--- src/rtl/stream_arb_pkg.sv ---
// Shared types and width helpers for the round-robin stream arbiter.
// Latency: none (declarations only).
// Backpressure: not applicable.
package stream_arb_pkg;

  typedef enum logic {
    IDLE  = 1'b0,
    GRANT = 1'b1
  } arb_state_t;

  function automatic int idx_w(input int n);
    return (n > 1) ? $clog2(n) : 1;
  endfunction

  // Must hold the value BURST itself, not just BURST-1.
  function automatic int cnt_w(input int burst);
    return $clog2(burst + 1);
  endfunction

endpackage

--- src/rtl/rr_pick.sv ---
// Round-robin priority pick: first requester at or after ptr, wrapping modulo N.
// Latency: combinational.
// Backpressure: none; pure selector.
module rr_pick
  import stream_arb_pkg::*;
#(
  parameter int N  = 4,
  parameter int IW = idx_w(N)
) (
  input  logic [N-1:0]  req,
  input  logic [IW-1:0] ptr,
  output logic          any,
  output logic [IW-1:0] idx
);

  int            cand;
  logic [IW-1:0] cand_idx;

  // Walk offsets from far to near so the nearest requester overwrites last.
  always_comb begin
    any      = |req;
    idx      = '0;
    cand     = 0;
    cand_idx = '0;
    for (int i = N - 1; i >= 0; i--) begin
      cand = int'(ptr) + i;
      if (cand >= N) cand = cand - N;
      cand_idx = cand[IW-1:0];
      if (req[cand_idx]) idx = cand_idx;
    end
  end

endmodule

--- src/rtl/stream_rr_arbiter.sv ---
// Round-robin N:1 valid/ready stream arbiter with a one-deep registered output.
// Latency: 1 cycle arbitration (IDLE -> GRANT), 1 cycle input beat to out_valid/out_data.
// Backpressure: in_ready of the granted source = !out_valid || out_ready; others held at 0.
module stream_rr_arbiter
  import stream_arb_pkg::*;
#(
  parameter int WIDTH = 8,
  parameter int N     = 4,
  parameter int BURST = 16
) (
  input  logic                  clk,
  input  logic                  s_rst,
  input  logic [N-1:0]          in_valid,
  input  logic [N*WIDTH-1:0]    in_data,
  output logic [N-1:0]          in_ready,
  output logic                  out_valid,
  output logic [WIDTH-1:0]      out_data,
  input  logic                  out_ready,
  output logic [idx_w(N)-1:0]   grant_id,
  output logic                  busy
);

  localparam int            IW      = idx_w(N);
  localparam int            CW      = cnt_w(BURST);
  localparam logic [IW-1:0] LAST    = IW'(N - 1);
  localparam logic [CW-1:0] CNT_MAX = CW'(BURST);

  arb_state_t       state, state_nxt;
  logic [IW-1:0]    ptr, ptr_nxt, grant_nxt;
  logic [CW-1:0]    beat_cnt, beat_cnt_nxt;
  logic             pick_any;
  logic [IW-1:0]    pick_idx;
  logic             src_vld, take, hs;
  logic [WIDTH-1:0] src_dat;

  rr_pick #(.N(N), .IW(IW)) u_pick (
    .req (in_valid),
    .ptr (ptr),
    .any (pick_any),
    .idx (pick_idx)
  );

  always_comb begin
    src_vld            = in_valid[grant_id];
    src_dat            = in_data[grant_id*WIDTH +: WIDTH];
    take               = (state == GRANT) && (!out_valid || out_ready);
    hs                 = take && src_vld;
    in_ready           = '0;
    in_ready[grant_id] = take;
  end

  always_comb begin
    state_nxt    = state;
    ptr_nxt      = ptr;
    grant_nxt    = grant_id;
    beat_cnt_nxt = beat_cnt;
    case (state)
      IDLE: begin
        if (pick_any) begin
          state_nxt    = GRANT;
          grant_nxt    = pick_idx;
          beat_cnt_nxt = '0;
        end
      end
      GRANT: begin
        if (hs) beat_cnt_nxt = beat_cnt + 1'b1;
        // A dropped valid forfeits the grant even if the burst is not spent.
        if (!src_vld || (hs && beat_cnt_nxt == CNT_MAX)) begin
          state_nxt = IDLE;
          ptr_nxt   = (grant_id == LAST) ? '0 : grant_id + 1'b1;
        end
      end
      default: state_nxt = IDLE;
    endcase
  end

  always_ff @(posedge clk) begin
    if (s_rst) begin
      state     <= IDLE;
      ptr       <= '0;
      grant_id  <= '0;
      beat_cnt  <= '0;
      out_valid <= 1'b0;
      out_data  <= '0;
    end else begin
      state    <= state_nxt;
      ptr      <= ptr_nxt;
      grant_id <= grant_nxt;
      beat_cnt <= beat_cnt_nxt;
      // The output slot drains on its own schedule, independent of releases.
      if (hs) begin
        out_valid <= 1'b1;
        out_data  <= src_dat;
      end else if (out_ready) begin
        out_valid <= 1'b0;
      end
    end
  end

  assign busy = (state == GRANT);

endmodule
--- config.mk ---
export PLATFORM = asap7
export DESIGN_NAME = stream_rr_arbiter
export DESIGN_NICKNAME = d
export VERILOG_FILES = /design/src/rtl/stream_arb_pkg.sv /design/src/rtl/rr_pick.sv /design/src/rtl/stream_rr_arbiter.sv
export SDC_FILE = /design/constraint.sdc
export NUM_CORES = 1
export LEC_CHECK = 0
export BUFFER_PORTS_ARGS = -buffer_cell BUFx2_ASAP7_75t_R
export CORE_ASPECT_RATIO = 0.6
export CORE_MARGIN = 1
export CORE_UTILIZATION = 49
export CORNER = WC
export DETAILED_ROUTE_END_ITERATION = 12
export GPL_ROUTABILITY_DRIVEN = 1
export PLACE_DENSITY = 0.88
export SYNTH_ARGS = -nofsm -noshare
export SYNTH_HDL_FRONTEND = slang
export SYNTH_SLANG_ARGS = --single-unit
export TNS_END_PERCENT = 10
--- constraint.sdc ---
# times in ps, capacitances in fF
create_clock -name clk -period 490 [get_ports clk]
set_input_delay 49 -clock clk [delete_from_list [all_inputs] [get_ports clk]]
set_output_delay 49 -clock clk [all_outputs]
set_load 5 [all_outputs]
==> results.md <==
* Internal at 72.7 µW
* Startpoint Class: flip-flop
* RSZ-0062 raised after global routing: no
* Simple-gate share of the synthesized area at 0.270
* Worst Setup End Kind: output pin
* Post-CTS resize count at 0
* Antenna Diode Count at 0
* Pwr per Cell Area at 4110 nW/µm²
* Least-Margin Pin Slew at 220 ps
* Synth Instances at 202
* Worst slew margin at 0.313
* Vias in the first global route at 1,881
* Cell area after synthesis at 24.2 µm²
* Post-Syn Area per Cell at 0.120 µm²
* Max Fclk at 2220 MHz
* Core Area at 46.3 µm²
* Clk sinks at 19
* Leak at 322 nW
* Clock Skews at 7.74 ps
* CP max stage cell: DFFHQNx1
* CTS clk-pin slew, worst paths at 58 ps
* Share of cells above drive strength 1 at 0.443
* Post-synthesis adder-cell area fraction at 0
* Net Count, Synth at 241
* Fraction of the mapped netlist area in compound gates at 0.345
* ANT nets after route at 0
* Psw at 42.7 µW
* Die height at 7.44 µm
* Post-synth top cells: INVx1, NAND2x1, DFFHQNx1
* Largest net degree at the start of global routing at 38
* CTS Hold Bufs at 0
* Setup_tns at 0 ps
* Distinct cells, synth at 31
* Flop pwr share at 0.379
* DR iter-0 viols at 57
* Hold Path Class: in -> reg
* Drt via density at 7.32
* FP Rows at 19
* Crit Path Max Fanout at 17
* Max clock buf depth at 2
* XOR/XNOR share of the synthesized area at 0.00663
* GRT overflow at 0
* Post-placement cell count at 280
* Area Overhead vs Synth at 16.3%
* CP Cell Sequence: OR2x2, AND2x2, AND3x1, BUFx2
* Max rail drop VDD at 1.48 mV
* Sequential share of the synthesized area at 0.229
* Clock share of power at 0.205
* Number of CTS-inserted buffers at 3
* WL/cell at 1.99 µm
* YS warnings at 1
* Hold path cells at 3
* DRT Pass-1 Iters at 2
* Switching share of power at 0.369
* CP Class: reg -> out
* Arrival time at the worst endpoint at 401 ps
* Final Slew Violations at 0
* Layout filler cell count at 255
* Setup-failing EPs final at 0
* Die Area at 82.4 µm²
* Via count at 2,080
* Most used DFF post-synth: DFFHQNx1
* Port bufs at 54
* H-tree depth at 1
* Skew-Pair Late Insertion Delay at 71 ps
* Routability congestion estimate from global placement at 0.520
* Crit-path max cell delay at 101 ps
* Most common cell in the netlist: INVx1
* WHS at 23.6 ps
* Top Ports at 55
* Worst Path Required at 441 ps
* Total global-route track usage at 0.0833
* Number of synthesized register bits at 19
* Share of flip-flops with an asynchronous set or reset at 0
* CP Depth at 4
* Register-to-Register Path Depth at 4
* CTS tree: built
* CP top delay family: simple AND/OR/NAND/NOR gates
* Gate power share at 0.416
* Cell taking the most area after synthesis: DFFHQNx1
* Die W at 11.1 µm
* DRC violations left at 0
* Routed WL at 564 µm
* Clk root buf: BUFx2
* Finished Layout Cells at 284
* Buffers & Inverters on Critical Path at 1
* Main combinational cell family by area after synthesis: compound AO/OA/AOI/OAI gates
* First-pass GRT wire length at 900 µm
* Initial Util at 0.523
* Dpl hpwl at 433 µm
* Outcome: finished clean
* Min Clock Period, post-route at 450 ps
* Total Nets Final at 286
* # Post-CTS Setup Buffers at 0
* Final Hold Fails at 0
* Crit share post-route at 0.918
* Max-cap violations at 0
* Top-area cell type share of the netlist area at 0.229
* Leading post-synthesis cells by cell area: DFFHQNx1, AO31x2, OA211x2
-- sequential cells by signal, summed over array words and instances, names as in the netlist --
name / cells
busy: 1
beat_cnt: 5
out_valid: 1
ptr: 2
out_data: 8
grant_id: 2
-- metrics by stage --
stage               total power [mW]  cell area, µm²  setup WS (ps)  utilization
floorplan                     0.0849            24.2            113            -
global placement              0.0927            27.7           59.4        0.599
detailed placement            0.0932            27.7           52.2        0.599
CTS                            0.115            28.1           15.0        0.608
global route                   0.119            28.2           26.0        0.609
finish                         0.116            28.2           40.3        0.609
-- path summary, 6_finish.rpt --
path	from	to	slack [ps]
max	out_valid$_SDFFE_PP0P_	in_ready[1]	40
max reg2reg	grant_id[0]$_SDFFE_PP0P_	beat_cnt[2]$_SDFFE_PP0P_	63
min reg2reg	out_data[0]$_SDFFE_PP0P_	out_data[0]$_SDFFE_PP0P_	106
min	out_ready	out_valid$_SDFFE_PP0P_	24
-- kinds of logic (layout without fill, tap and decap cells) --
| kind of cell | count (synthesis) | after routing |
|---|---|---|
| flip-flops | 19 | 19 |
| XOR/XNOR | 1 | 1 |
| buffers and inverters | 56 | 100 |
| AND/OR/NAND/NOR | 68 | 68 |
| AO/OA/AOI/OAI | 58 | 58 |
-- worst register-to-register path: stages, from the launching register on --
cell and delay (ps):
DFFHQNx1 115, INVx2 52, AOI211x1 118, OA31x2 86, OA211x2 39
-- cell type report --
cell class              count  area, µm²  area share
flip-flops and latches     19       5.55       0.197
well taps                  38       1.11      0.0394
repair buffers             59       4.32       0.153
multi-input cells         127       15.1       0.535
inverters                  37       1.69      0.0601
clock buffers               4      0.423      0.0150
-- routing by layer --
layer  track usage  wire [µm]
M6               0          0
M3           0.133        226
M4          0.0428         79
M5          0.0239         28
M2           0.212        229
M7               0          0
-- placed cells by master, fill, tap and decap left out --
master    synthesis  routed
AND2x2            6       6
AND3x1            6       6
AND4x1            4       4
AND5x1            3       3
AO211x2           2       2
AO21x1            5       5
AO221x1           1       1
AO31x2            9       9
AO32x1            1       1
AOI211x1          3       3
AOI21x1          10      10
AOI221x1          1       1
BUFx10            0       1
BUFx2             7      61
BUFx3            10       1
DFFHQNx1         19      18
DFFHQNx2          0       1
INVx1            34      34
INVx2             2       2
INVx4             1       1
NAND2x1          21      21
NOR2x1            4       4
NOR3x1            1       1
OA211x2          18      18
OA21x2            3       3
OA31x2            2       2
OAI21x1           3       3
OR2x2             1       1
OR3x1             8       8
OR4x1             2       2
OR5x1            12      12
XNOR2x2           1       1
-- power groups by stage --
stage / clock network, mW / logic [mW] / registers [mW]
CTS: 0.0235 / 0.0480 / 0.0438
floorplan: 0 / 0.0405 / 0.0444
global route: 0.0251 / 0.0500 / 0.0441
global placement: 0 / 0.0473 / 0.0453
detailed placement: 0 / 0.0478 / 0.0454
finish: 0.0237 / 0.0482 / 0.0439
No activity file was read; power rests on OpenSTA's default activity.
